==> config.mk <==
export PLATFORM = ihp-sg13g2
export DESIGN_NAME = vme_slave_ctrl
export DESIGN_NICKNAME = d
export VERILOG_FILES = /design/src/rtl/vme_slave_ctrl.sv
export SDC_FILE = /design/constraint.sdc
export NUM_CORES = 1
export LEC_CHECK = 0
export BUFFER_PORTS_ARGS = -buffer_cell sg13g2_buf_2
export CAP_MARGIN = 10
export CORE_MARGIN = 35
export CORE_UTILIZATION = 45
export DETAILED_ROUTE_END_ITERATION = 12
export GPL_ROUTABILITY_DRIVEN = 0
export PLACE_DENSITY = 0.72
export SKIP_LAST_GASP = 1
export SLEW_MARGIN = 40
export SYNTH_ARGS = -nofsm -noshare
export SYNTH_HDL_FRONTEND = slang
export SYNTH_SLANG_ARGS = --single-unit
==> constraint.sdc <==
create_clock -name CLK -period 1.7 [get_ports CLK]
set_clock_uncertainty 0.05 [all_clocks]
set_input_delay 0.085 -clock CLK [delete_from_list [all_inputs] [get_ports CLK]]
set_output_delay 0.085 -clock CLK [all_outputs]
set_load 0.03 [all_outputs]
==> src/rtl/vme_slave_ctrl.sv <==
`default_nettype none
// ============================================================================
// Module  : vme_slave_ctrl
// Purpose : VME A16/D16 slave bus-cycle controller for the control register
//           block. Synchronises the VME strobes, latches address and AM,
//           qualifies the cycle with the external decoder hit, issues
//           single-cycle register read/write strobes and runs the DTACK
//           handshake. Non-hit, wrong-AM, byte and timed-out cycles are
//           left unanswered so the crate bus timer ends them.
// Ports   : CLK, nRESET (async active-low)
//           VME_AS_N, VME_DS0_N, VME_DS1_N, VME_WRITE_N  - async bus strobes
//           VME_AM[5:0], VME_A[15:1], VME_D_IN[15:0]     - bus inputs
//           ADDR[15:0]      - latched address to the register decoder
//           ADDR_HIT        - OR of all decoder selects
//           RD_DATA[15:0]   - register mux data, valid 1 cycle after RD_STB
//           WR_DATA[15:0], WR_STB, RD_STB - register file interface
//           VME_D_OUT[15:0], VME_D_OE     - read data to bus transceiver
//           VME_DTACK_N, VME_DTACK_OE     - DTACK level and drive enable
// Revision: 1.0 - initial release
// ============================================================================
module vme_slave_ctrl #(
   parameter int         SYNC_STAGES = 2,
   parameter logic [5:0] AM_SUP      = 6'h2D,
   parameter logic [5:0] AM_USR      = 6'h29,
   parameter int         DTACK_DELAY = 2,
   parameter int         DS_TIMEOUT  = 255
) (
   input  logic        CLK,
   input  logic        nRESET,
   input  logic        VME_AS_N,
   input  logic        VME_DS0_N,
   input  logic        VME_DS1_N,
   input  logic        VME_WRITE_N,
   input  logic [5:0]  VME_AM,
   input  logic [15:1] VME_A,
   input  logic [15:0] VME_D_IN,
   output logic [15:0] ADDR,
   input  logic        ADDR_HIT,
   input  logic [15:0] RD_DATA,
   output logic [15:0] WR_DATA,
   output logic        WR_STB,
   output logic        RD_STB,
   output logic [15:0] VME_D_OUT,
   output logic        VME_D_OE,
   output logic        VME_DTACK_N,
   output logic        VME_DTACK_OE
);

   localparam int c_CNT_MAX = (DS_TIMEOUT > DTACK_DELAY) ? DS_TIMEOUT : DTACK_DELAY;
   localparam int c_CNT_W   = $clog2(c_CNT_MAX + 1);
   localparam logic [c_CNT_W-1:0] c_TIMEOUT = c_CNT_W'(DS_TIMEOUT);
   localparam logic [c_CNT_W-1:0] c_DELAY   = c_CNT_W'(DTACK_DELAY);
   localparam logic [c_CNT_W-1:0] c_ONE     = c_CNT_W'(1);

   // Synchroniser bit order: {WRITE_N, DS1_N, DS0_N, AS_N}.
   // AS resets to the asserted level so that an AS already held low when
   // reset is released never looks like a fresh falling edge.
   localparam logic [3:0] c_SYNC_RST = 4'b1110;

   typedef enum logic [3:0] {
      S_IDLE      = 4'd0,
      S_DECODE    = 4'd1,
      S_WAIT_DS   = 4'd2,
      S_DS_SETTLE = 4'd3,
      S_STROBE    = 4'd4,
      S_DELAY     = 4'd5,
      S_ACK       = 4'd6,
      S_RELEASE   = 4'd7,
      S_IGNORE    = 4'd8
   } state_t;

   state_t                          r_state;
   logic [SYNC_STAGES-1:0][3:0]     r_sync;
   logic                            r_as_prev;
   logic [5:0]                      r_am;
   logic                            r_is_write;
   logic [c_CNT_W-1:0]              r_cnt;

   logic w_as_n, w_ds0_n, w_ds1_n, w_wr_n, w_as_fall, w_am_ok;

   assign w_as_n    = r_sync[SYNC_STAGES-1][0];
   assign w_ds0_n   = r_sync[SYNC_STAGES-1][1];
   assign w_ds1_n   = r_sync[SYNC_STAGES-1][2];
   assign w_wr_n    = r_sync[SYNC_STAGES-1][3];
   assign w_as_fall = r_as_prev & ~w_as_n;
   assign w_am_ok   = (r_am == AM_SUP) || (r_am == AM_USR);

   // Strobe synchronisers and AS edge history.
   always_ff @(posedge CLK or negedge nRESET) begin
      if (!nRESET) begin
         r_sync    <= {SYNC_STAGES{c_SYNC_RST}};
         r_as_prev <= 1'b0;
      end else begin
         if (SYNC_STAGES > 1)
            r_sync <= {r_sync[SYNC_STAGES-2:0], {VME_WRITE_N, VME_DS1_N, VME_DS0_N, VME_AS_N}};
         else
            r_sync <= {VME_WRITE_N, VME_DS1_N, VME_DS0_N, VME_AS_N};
         r_as_prev <= w_as_n;
      end
   end

   // Bus-cycle FSM; every output is registered.
   always_ff @(posedge CLK or negedge nRESET) begin
      if (!nRESET) begin
         r_state      <= S_IDLE;
         r_am         <= '0;
         r_is_write   <= 1'b0;
         r_cnt        <= '0;
         ADDR         <= '0;
         WR_DATA      <= '0;
         VME_D_OUT    <= '0;
         WR_STB       <= 1'b0;
         RD_STB       <= 1'b0;
         VME_D_OE     <= 1'b0;
         VME_DTACK_N  <= 1'b1;
         VME_DTACK_OE <= 1'b0;
      end else begin
         WR_STB <= 1'b0;
         RD_STB <= 1'b0;
         case (r_state)
            S_IDLE: begin
               if (w_as_fall) begin
                  ADDR    <= {VME_A, 1'b0};
                  r_am    <= VME_AM;
                  r_state <= S_DECODE;
               end
            end
            S_DECODE: begin
               if (w_as_n)
                  r_state <= S_IDLE;
               else if (!w_am_ok || !ADDR_HIT)
                  r_state <= S_IGNORE;
               else begin
                  r_cnt   <= '0;
                  r_state <= S_WAIT_DS;
               end
            end
            S_WAIT_DS: begin
               if (w_as_n)
                  r_state <= S_IDLE;
               else if (!w_ds0_n || !w_ds1_n)
                  r_state <= S_DS_SETTLE;
               else if (r_cnt == c_TIMEOUT)
                  r_state <= S_IGNORE;
               else
                  r_cnt <= r_cnt + c_ONE;
            end
            S_DS_SETTLE: begin
               // One extra cycle lets the second DS arrive; a lone DS is a
               // byte access, which this block does not answer.
               if (w_as_n)
                  r_state <= S_IDLE;
               else if (!w_ds0_n && !w_ds1_n) begin
                  r_is_write <= ~w_wr_n;
                  if (w_wr_n)
                     RD_STB <= 1'b1;
                  else begin
                     WR_STB  <= 1'b1;
                     WR_DATA <= VME_D_IN;
                  end
                  r_state <= S_STROBE;
               end else
                  r_state <= S_IGNORE;
            end
            S_STROBE: begin
               r_cnt   <= c_DELAY;
               r_state <= S_DELAY;
            end
            S_DELAY: begin
               // RD_DATA is valid on the first DELAY cycle; capture it there
               // and enable the transceiver together with the valid data.
               if (!r_is_write && (r_cnt == c_DELAY)) begin
                  VME_D_OUT <= RD_DATA;
                  VME_D_OE  <= 1'b1;
               end
               if (r_cnt <= c_ONE) begin
                  VME_DTACK_N  <= 1'b0;
                  VME_DTACK_OE <= 1'b1;
                  r_state      <= S_ACK;
               end else
                  r_cnt <= r_cnt - c_ONE;
            end
            S_ACK: begin
               if (w_ds0_n && w_ds1_n) begin
                  VME_DTACK_N <= 1'b1;   // actively drive high for one cycle
                  VME_D_OE    <= 1'b0;
                  r_state     <= S_RELEASE;
               end
            end
            S_RELEASE: begin
               VME_DTACK_OE <= 1'b0;
               r_state      <= S_IDLE;
            end
            S_IGNORE: begin
               if (w_as_n)
                  r_state <= S_IDLE;
            end
            default: r_state <= S_IDLE;
         endcase
      end
   end

endmodule
`default_nettype wire
==> results of run 1 <==
[cell families (layout without fill, tap and decap cells)]
logic type / after synthesis / in the layout
xor gates and xnor gates: 2 / 2
other: 1 / 1
and+or+nand+nor: 81 / 81
buffers and inverters: 28 / 230
muxes: 54 / 54
DFF: 79 / 79
AOI/OAI and AO/OA: 50 / 50
[worst reg2reg max path, stage by stage (launching register included)]
cell and delay, ns:
dfrbpq_1 0.26, nor2_1 0.12, and2_1 0.16, a221oi_1 0.28, nand2_2 0.18, buf_1 0.13
or2_1 0.12, o21ai_1 0.11
[registers in the layout (all words and copies together) (netlist names)]
| register | count |
|---|---|
| ADDR | 15 |
| RD_STB | 1 |
| VME_DTACK_N | 1 |
| VME_DTACK_OE | 1 |
| VME_D_OE | 1 |
| VME_D_OUT | 16 |
| WR_DATA | 16 |
| WR_STB | 1 |
| r_am | 5 |
| r_as_prev | 1 |
| r_cnt | 8 |
| r_is_write | 1 |
| r_state | 4 |
| r_sync | 8 |
[per-stage QoR]
step	setup WS (ns)	hold slack (ns)
floorplan	0.433	0.0672
global placement	0.249	0.128
detailed placement	0.207	0.127
CTS	0.180	0.0849
global route	0.0920	0.0759
finish	0.152	0.0808
[per-layer routing]
metal   wire, um  global-route usage (%)
Metal4       385                       0
Metal5         0                       0
Metal2      8980                    15.1
Metal3      5830                    8.08
[where the power goes]
| part | switching [W] | internal, W |
|---|---|---|
| logic | 0.000462 | 0.000439 |
| registers | 0.000113 | 0.00288 |
| clock network | 0.000452 | 0.000709 |
[cell usage in the layout, fill, tap and decap left out]
master	synthesis	routed
nand2_1	10	10
tielo	1	1
a22oi_1	9	9
o21ai_1	23	23
nor2_1	17	17
or3_1	1	1
or2_1	4	4
buf_8	3	16
buf_4	6	1
nand4_1	4	4
a21o_1	5	5
nand2_2	2	2
nand3_1	2	2
a21oi_1	10	10
inv_2	1	1
mux2_2	6	6
dlygate4sd3_1	0	56
and2_1	8	8
nor4_2	1	1
mux2_1	48	48
xor2_1	2	2
nor3_1	8	8
and4_1	4	4
nand2b_2	2	2
buf_2	2	112
nor2b_1	9	9
nor3_2	1	1
inv_1	10	11
dfrbpq_1	79	79
nor4_1	4	4
nand2b_1	4	4
buf_1	5	33
a221oi_1	3	3
[final cells by class]
type                            count  area, um^2  area share, %
Timing Repair Buffer              201        2170           24.7
Clock buffer                       17         392           4.46
Sequential cell                    79        3870           44.0
Multi-Input combinational cell    187        2280           26.0
Tie cell                            1        7.26         0.0826
Clock inverter                      1        5.44         0.0619
Inverter                           11        61.7          0.702
[path summary, 6_finish.rpt]
| kind | to | slack (ns) | cells past startpoint |
|---|---|---|---|
| max in group asynchronous | VME_D_OUT[4] | 1.16 | 3 |
| worst min register to register | r_sync[6] | 0.14 | 0 |
| worst min-delay path | r_sync[5] | 0.08 | 2 |
| min in group CLK | r_sync[6] | 0.14 | 0 |
| worst max-delay path | r_cnt[6] | 0.15 | 7 |
| worst max register to register | r_cnt[6] | 0.15 | 7 |
==> results.tsv, run 1 <==
metric	value	unit
post-route insts no fill	497	
DRT antenna net count	0	
Core Util, Final	62.8	%
post-layout min period	1.55	ns
CP max stage delay	0.28	ns
Mean Syn Cell Area	22.0	um^2
Area Growth Syn to Fin	35.6	%
Post-Syn Area	6480	um^2
Least-Margin Pin Slew	0.299	ns
Buf+Inv Stages, Crit Path	1	
Skew-Pair Late Insertion Delay	0.33	ns
crit path from	r_state[3]	
Crit-path slowest cell	a221oi_1	
Slew Limit Headroom	88.1	%
Hold-fix buffers, CTS	56	
largest net degree at the start of global routing	17	
max-cap violation count	0	
DP HPWL	11.3	mm
post-synthesis xor/xnor area fraction	0.448	%
drt initial violations	199	
share of cells above drive strength 1	28.6	%
Critical Path End Type	flop	
DRT Pass-1 Iters	4	
Synth Instances	295	
VDD IR max	10.2	mV
fill count	644	
most frequent cell after synthesis	dfrbpq_1	
critical path cell sequence	nor2_1 -> and2_1 -> a221oi_1 -> nand2_2 -> buf_1 -> or2_1 -> o21ai_1	
critical path type	reg2reg	
row count	31	
total grt overflow	0	
Synth cell types	33	
post-synth top area share	59.7	%
Worst Path Required	1.83	ns
die area	36100	um^2
ant diodes	0	
Post-CTS Setup Repair Bufs	0	
clk sinks	79	
Placed Instance Area	7480	um^2
number of buffers created by CTS	17	
Pwr Density	575	nW/um^2
post-synthesis sequential area ratio	59.7	%
IO Pins	113	
placed cell count	423	
failing checks	fanout limit	
Syn Nets	355	
max-fanout violation count	1	
DRC Markers	0	
core box area	14000	um^2
Power, Total	0.00505	W
H-tree level count	4	
# nets final	558	
first-pass GRT wire length	22.4	mm
via count	2890	
Post-Route Setup TNS	0	ns
Buffers on Ports	110	
quantity of gates resized following cts	0	
Die H	190	um
Starting Density	46.3	%
wire per inst	30.6	um
critical path's top delay family	simple AND/OR/NAND/NOR gates	
Routed WL	15.2	mm
critical path arrival	1.68	ns
Synth warnings	1	
buffers from clock root to sink, at most	2	
Final Slew Violations	0	
clock root buffer	buf_4	
main combinational cell family by area after synthesis	multiplexers	
total track usage	5.61	%
Seq cells post-synth	79	
Final Hold Violating Endpoints	0	
vias in the first global route	3023	
CTS tree	done	
tapcell count	0	
post-synthesis mux area share	15.3	%
top cells by count, synth	dfrbpq_1, mux2_1, o21ai_1	
Crit Path Max Fanout	8	
Final Instance Area	8790	um^2
largest cells by area after synthesis	dfrbpq_1, mux2_1, o21ai_1	
antenna violations before repair	0	
setup violators final	0	
clock transition at the registers of the reported paths	0.03	ns
Synth Flop Type	dfrbpq_1	
compound-gate portion of the synthesized area	7.78	%
Final Cycle Share	91.1	%
fmax	646	MHz
cell type with the largest total area after synthesis	dfrbpq_1	
crit start category	flop	
Via density	5.81	
RSZ-0062 raised after global routing	no	
reg2reg start	r_state[3]	
die width	190	um
Lkg Pwr	404	nW
Hold Path Class	in2async	
status	complete, but fails checks	
simple-gate share of the synthesized area	11.7	%
(Power assumes the default switching activity.)
==> inputs of run 2 (changes only) <==
==> constraint.sdc (replaced) <==
create_clock -name CLK -period 1.7 [get_ports CLK]
set_clock_uncertainty 0.05 [all_clocks]
set_input_delay 0.51 -clock CLK [delete_from_list [all_inputs] [get_ports CLK]]
set_output_delay 0.51 -clock CLK [all_outputs]
set_load 0.03 [all_outputs]
==> run 2 against run 1 <==
Sequential power is essentially flat. The run still ends with fanout limit unresolved. Clock-buffer cell count unchanged. Critical endpoint is now r_state[0]. Die area stayed put. Non-clock buffer count fell by 54.
==> results.tsv, run 2 (synthesis gave the netlist of run 1 again) <==
metric	value	unit	change
status	complete, but fails checks		unchanged
failing checks	fanout limit		unchanged
critical path arrival	1.63	ns	was 1.68 ns
VDD IR max	13.4	mV	was 10.2 mV
Pwr Density	629	nW/um^2	was 575 nW/um^2
vias in the first global route	2807		was 3023
Critical Path End Type	flop		unchanged
first-pass GRT wire length	20.4	mm	was 22.4 mm
critical path type	reg2reg		unchanged
clk sinks	79		unchanged
Final Instance Area	7930	um^2	was 8790 um^2
buffers from clock root to sink, at most	2		unchanged
Buf+Inv Stages, Crit Path	0		was 1
share of cells above drive strength 1	32.7	%	was 28.6%
Multi-input gate area	2280	um^2	unchanged
Post-Route Setup TNS	0	ns	unchanged
Starting Density	46.3	%	unchanged
Register Area	3870	um^2	unchanged
crit start category	flop		unchanged
Final Slew Violations	0		unchanged
Lkg Pwr	428	nW	was 404 nW
critical path's top delay family	simple AND/OR/NAND/NOR gates		unchanged
commonest non-fill, non-tap cell in the layout	buf_2		unchanged
DRT Pass-1 Iters	4		unchanged
core box area	14000	um^2	unchanged
pre-CTS setup slack	0.00112	ns	was 0.207 ns
max-fanout violation count	1		unchanged
row count	31		unchanged
DRC Markers	0		unchanged
IO Pins	113		unchanged
Final Cycle Share	86.6	%	was 91.1%
wire per inst	31.1	um	was 30.6 um
RSZ-0062 raised after global routing	no		unchanged
die width	190	um	unchanged
die area	36100	um^2	unchanged
Worst Slack Setup Final	0.228	ns	was 0.152 ns
number of buffers created by CTS	17		unchanged
Worst Path Required	1.86	ns	was 1.83 ns
Skew-Pair Late Insertion Delay	0.33	ns	about the same
placed cell count	425		was 423
DRT antenna net count	0		unchanged
post-layout min period	1.47	ns	was 1.55 ns
total grt overflow	0		unchanged
setup violators final	0		unchanged
Post-CTS Setup Repair Bufs	0		unchanged
Crit Path Max Fanout	8		unchanged
Hold Path Class	reg2reg		was in2async
fill count	765		was 644
Slew Limit Headroom	87.1	%	was 88.1%
clock transition at the registers of the reported paths	0.04	ns	was 0.03 ns
Least-Margin Pin Slew	0.322	ns	was 0.299 ns
ant diodes	0		unchanged
largest net degree at the start of global routing	17		unchanged
Crit-path slowest cell	dfrbpq_1		was a221oi_1
clock root buffer	buf_4		unchanged
Area Growth Syn to Fin	22.3	%	was 35.6%
max-cap violation count	0		unchanged
fmax	679	MHz	was 646 MHz
Power, Total	0.00498	W	was 0.00505 W
biggest regs	VME_D_OUT: 16 flops, WR_DATA: 16 flops, ADDR: 15 flops		unchanged
critical path cell sequence	nor4_2 -> nand2_1 -> a221oi_1 -> nand2b_2 -> nor4_1 -> a21o_1		was nor2_1 -> and2_1 -> a221oi_1 -> nand2_2 -> buf_1 -> or2_1 -> o21ai_1
Via density	5.90		was 5.81
Routed WL	13.8	mm	was 15.2 mm
Buffers on Ports	110		unchanged
tapcell count	0		unchanged
post-route insts no fill	443		was 497
most frequent cells in the layout	buf_2, dfrbpq_1, mux2_1, buf_1, o21ai_1		was buf_2, dfrbpq_1, dlygate4sd3_1, mux2_1, buf_1
Final Hold Violating Endpoints	0		unchanged
total track usage	5.08	%	was 5.61%
drt initial violations	141		was 199
Die H	190	um	unchanged
antenna violations before repair	0		unchanged
# nets final	504		was 558
Hold-fix buffers, CTS	0		was 56
Placed Instance Area	7530	um^2	was 7480 um^2
via count	2615		was 2890
H-tree level count	4		unchanged
CP max stage delay	0.25	ns	was 0.28 ns
quantity of gates resized following cts	0		unchanged
CTS tree	done		unchanged
DP HPWL	11.5	mm	was 11.3 mm
run 2: cell count changes in the layout (fill, tap and decap cells not counted), sizes merged:
cell	change
buf	+2
dlygate4sd3	-56
run 2: cell type report:
| type | instances | share of cell area (%) |
|---|---|---|
| inverters | 11 | 0.778 |
| clock inverters | 1 | 0.0687 |
| multi-input cells | 187 | 28.8 |
| tie cells | 1 | 0.0916 |
| flip-flops and latches | 79 | 48.8 |
| repair buffers | 147 | 16.5 |
| clock buffers | 17 | 4.95 |
run 2: where the power goes:
group | switching, W | internal (W)
Clock | 0.000466 | 0.000709
Sequential | 0.000107 | 0.00288
Combinational | 0.000443 | 0.000381
Total | 0.00102 | 0.00397
run 2: worst register-to-register path, stage by stage (launching register included):
cell and delay (ns):
dfrbpq_1 0.25, nor4_2 0.25, nand2_1 0.17, a221oi_1 0.25, nand2b_2 0.11, nor4_1 0.16
a21o_1 0.11
run 2: stage by stage:
step,hold WS [ns],util (%)
2_1_floorplan,0.134,-
3_3_place_gp,0.134,53.8
3_5_place_dp,0.135,53.8
4_1_cts,0.145,56.6
5_1_grt,0.151,56.6
6_report,0.143,56.6
run 2: path summary, 6_finish.rpt:
kind | start | end | slack, ns | cells after the start
setup / recovery | r_cnt[5] | r_state[0] | 0.23 | 6
hold / removal | r_sync[2] | r_sync[6] | 0.14 | 0
setup reg to reg | r_cnt[5] | r_state[0] | 0.23 | 6
hold reg to reg | r_sync[2] | r_sync[6] | 0.14 | 0
max in group asynchronous | nRESET | ADDR[12] | 0.82 | 3
min in group asynchronous | nRESET | VME_D_OE | 0.40 | 1
run 2: layer usage:
metal / global-route usage [%] / up-vias / routed length, um
Metal1: - / 1398 / -
Metal2: 13.1 / 1161 / 7780
Metal3: 7.79 / 56 / 5770
Metal4: 0.0240 / 0 / 205
Metal5: 0 / - / 0
==> inputs of run 3 (changes only) <==
Settings changed: ABC_AREA set to 1.
==> run 3 against run 2 <==
The run still ends with fanout limit unresolved. Worst setup slack better by 0.034 ns. Sequential power is 24% higher. Synthesized area is 3.0% lower. Largest cell class unchanged. Register-to-register slack better by 0.03 ns. Via count is 1.8% lower. Global-route usage is 0.059 points lower.
==> results.tsv, run 3 <==
metric	value	unit	change
wire per inst	28.7	um	was 31.1 um
commonest non-fill, non-tap cell in the layout	buf_2		unchanged
first-pass GRT wire length	19.5	mm	was 20.4 mm
total track usage	5.02	%	was 5.08%
Buffers on Ports	110		unchanged
Post-Route Setup TNS	0	ns	unchanged
Skew-Pair Late Insertion Delay	0.32	ns	was 0.33 ns
clock transition at the registers of the reported paths	0.04	ns	about the same
Buf+Inv Stages, Crit Path	0		unchanged
Pwr Density	898	nW/um^2	was 629 nW/um^2
Power, Total	0.00702	W	was 0.00498 W
Final Slew Violations	0		unchanged
failing checks	fanout limit		unchanged
flop-to-flop setup slack	0.26	ns	was 0.23 ns
setup violators final	0		unchanged
ant diodes	0		unchanged
share of cells above drive strength 1	31.9	%	was 32.7%
biggest regs	VME_D_OUT: 16 flops, WR_DATA: 16 flops, ADDR: 15 flops		unchanged
antenna violations before repair	0		unchanged
DRT antenna net count	0		unchanged
Hold Path Class	reg2reg		unchanged
Worst path most repeated cell	nand2_2		
buffers from clock root to sink, at most	2		unchanged
most frequent cell after synthesis	dfrbpq_1		unchanged
quantity of gates resized following cts	0		unchanged
Synth Flop Type	dfrbpq_1		unchanged
Worst Slack Setup Final	0.262	ns	was 0.228 ns
Metal2 WL	6.42	mm	was 7.78 mm
total grt overflow	0		unchanged
Starting Density	46.9	%	was 46.3%
post-synth top area share	61.6	%	was 59.7%
most frequent cells in the layout	buf_2, dfrbpq_1, mux2_1, nand2_1, inv_1		was buf_2, dfrbpq_1, mux2_1, buf_1, o21ai_1
# nets final	522		was 504
Critical Path End Type	flop		unchanged
Max Used Layer	Metal4		unchanged
Mean Syn Cell Area	20.1	um^2	was 22.0 um^2
Synth cell types	27		was 33
crit start category	flop		unchanged
Die H	188	um	was 190 um
die area	35400	um^2	was 36100 um^2
Lkg Pwr	400	nW	was 428 nW
VDD IR max	12.0	mV	was 13.4 mV
Post-Syn Area	6290	um^2	was 6480 um^2
post-layout min period	1.44	ns	was 1.47 ns
CP max stage delay	0.25	ns	about the same
clk sinks	79		unchanged
top cells by count, synth	dfrbpq_1, mux2_1, nand2_1		was dfrbpq_1, mux2_1, o21ai_1
vias in the first global route	2799		was 2807
pre-CTS setup slack	0.111	ns	was 0.00112 ns
DP HPWL	11.1	mm	was 11.5 mm
DRC Markers	0		unchanged
Post-CTS Setup Repair Bufs	0		unchanged
Seq cells post-synth	79		unchanged
Crit-path slowest cell	dfrbpq_1		unchanged
Placed Instance Area	7420	um^2	was 7530 um^2
max-cap violation count	0		unchanged
critical path's top delay family	simple AND/OR/NAND/NOR gates		unchanged
Final Cycle Share	84.6	%	was 86.6%
RSZ-0062 raised after global routing	no		unchanged
Least-Margin Pin Slew	0.308	ns	was 0.322 ns
status	complete, but fails checks		unchanged
post-synthesis sequential area ratio	61.6	%	was 59.7%
Hold-fix buffers, CTS	0		unchanged
row count	30		was 31
IO Pins	113		unchanged
cell type with the largest total area after synthesis	dfrbpq_1		unchanged
Final Instance Area	7810	um^2	was 7930 um^2
H-tree level count	4		unchanged
Via density	5.57		was 5.90
Synth warnings	1		unchanged
Metal3 Routed Length	6.66	mm	was 5.77 mm
die width	188	um	was 190 um
largest cells by area after synthesis	dfrbpq_1, mux2_1, nand2_1		was dfrbpq_1, mux2_1, o21ai_1
hold slack	0.144	ns	was 0.143 ns
routed wl Metal4	138	um	was 205 um
via count	2567		was 2615
drt initial violations	60		was 141
fmax	696	MHz	was 679 MHz
Area Growth Syn to Fin	24.3	%	was 22.3%
DRT Pass-1 Iters	4		unchanged
critical path type	reg2reg		unchanged
tapcell count	0		unchanged
critical path cell sequence	nand3_1 -> nor3_2 -> nand4_1 -> nand2_2 -> nand2_2 -> nand2_2 -> nand2_1 -> nand2_1		was nor4_2 -> nand2_1 -> a221oi_1 -> nand2b_2 -> nor4_1 -> a21o_1
Syn Nets	372		was 355
Synth Instances	312		was 295
Slew Limit Headroom	87.7	%	was 87.1%
clock root buffer	buf_4		unchanged
largest net degree at the start of global routing	17		unchanged
CTS tree	done		unchanged
core box area	13400	um^2	was 14000 um^2
Worst Path Required	1.86	ns	about the same
number of buffers created by CTS	17		unchanged
critical path arrival	1.60	ns	was 1.63 ns
max-fanout violation count	1		unchanged
Final Hold Violating Endpoints	0		unchanged
Crit Path Max Fanout	8		unchanged
Routed WL	13.2	mm	was 13.8 mm
==> run 3: changes by cell type after synthesis, sizes merged, moves of 5 or more <==
cell	before	now
o21ai	23	13
nand3	2	19
inv	11	34
and2	8	0
nor2b	9	2
a22oi	9	1
nand2	12	53
nor2	17	24
buf	17	6
nand2b	6	1
==> run 3: layout make-up <==
| class | instances | area, um^2 |
|---|---|---|
| multi-input combinational | 192 | 2130 |
| sequential | 79 | 3870 |
| timing repair buffer | 137 | 1210 |
| fill | 698 | 5580 |
| clock inverter | 1 | 5.44 |
| inverter | 34 | 196 |
| clock buffer | 17 | 392 |
| tie | 1 | 7.26 |
==> run 3: per-layer routing <==
metal / up-vias / global-route usage [%]
Metal1: 1401 / -
Metal2: 1130 / 10.8
Metal3: 36 / 9.36
Metal4: 0 / 0
Metal5: - / 0
==> run 3: metrics by stage <==
step | util (%) | cells
3_5_place_dp | 55.4 | 443
2_1_floorplan | - | 312
4_1_cts | 58.4 | 461
6_report | 58.4 | 461
5_1_grt | 58.4 | 461
3_3_place_gp | 55.4 | 443
==> run 3: path summary, 6_finish.rpt <==
check	startpoint	endpoint	depth (start not counted)
worst max-delay path	r_cnt[0]	r_cnt[7]	8
worst min-delay path	r_sync[2]	r_sync[6]	0
worst max register to register	r_cnt[0]	r_cnt[7]	8
worst min register to register	r_sync[2]	r_sync[6]	0
max in group asynchronous	nRESET	ADDR[3]	3
min in group asynchronous	nRESET	WR_DATA[9]	1
==> run 3: cells by family (layout without fill, tap and decap cells) <==
kind of cell           count (synthesis)  after routing  synth area share [%]
buffers and inverters                 40            189                  4.36
flip-flops                            79             79                  61.6
multiplexers                          50             50                  14.4
other                                  1              1                 0.115
XOR/XNOR                               2              2                 0.462
AO/OA/AOI/OAI                         22             22                  3.26
AND/OR/NAND/NOR                      118            118                  15.8
==> run 3: power by group <==
| group | switching, W | internal, W | total [W] |
|---|---|---|---|
| combinational | 0.00130 | 0.000848 | 0.00215 |
| clock | 0.000454 | 0.000709 | 0.00116 |
| sequential | 0.000267 | 0.00344 | 0.00371 |
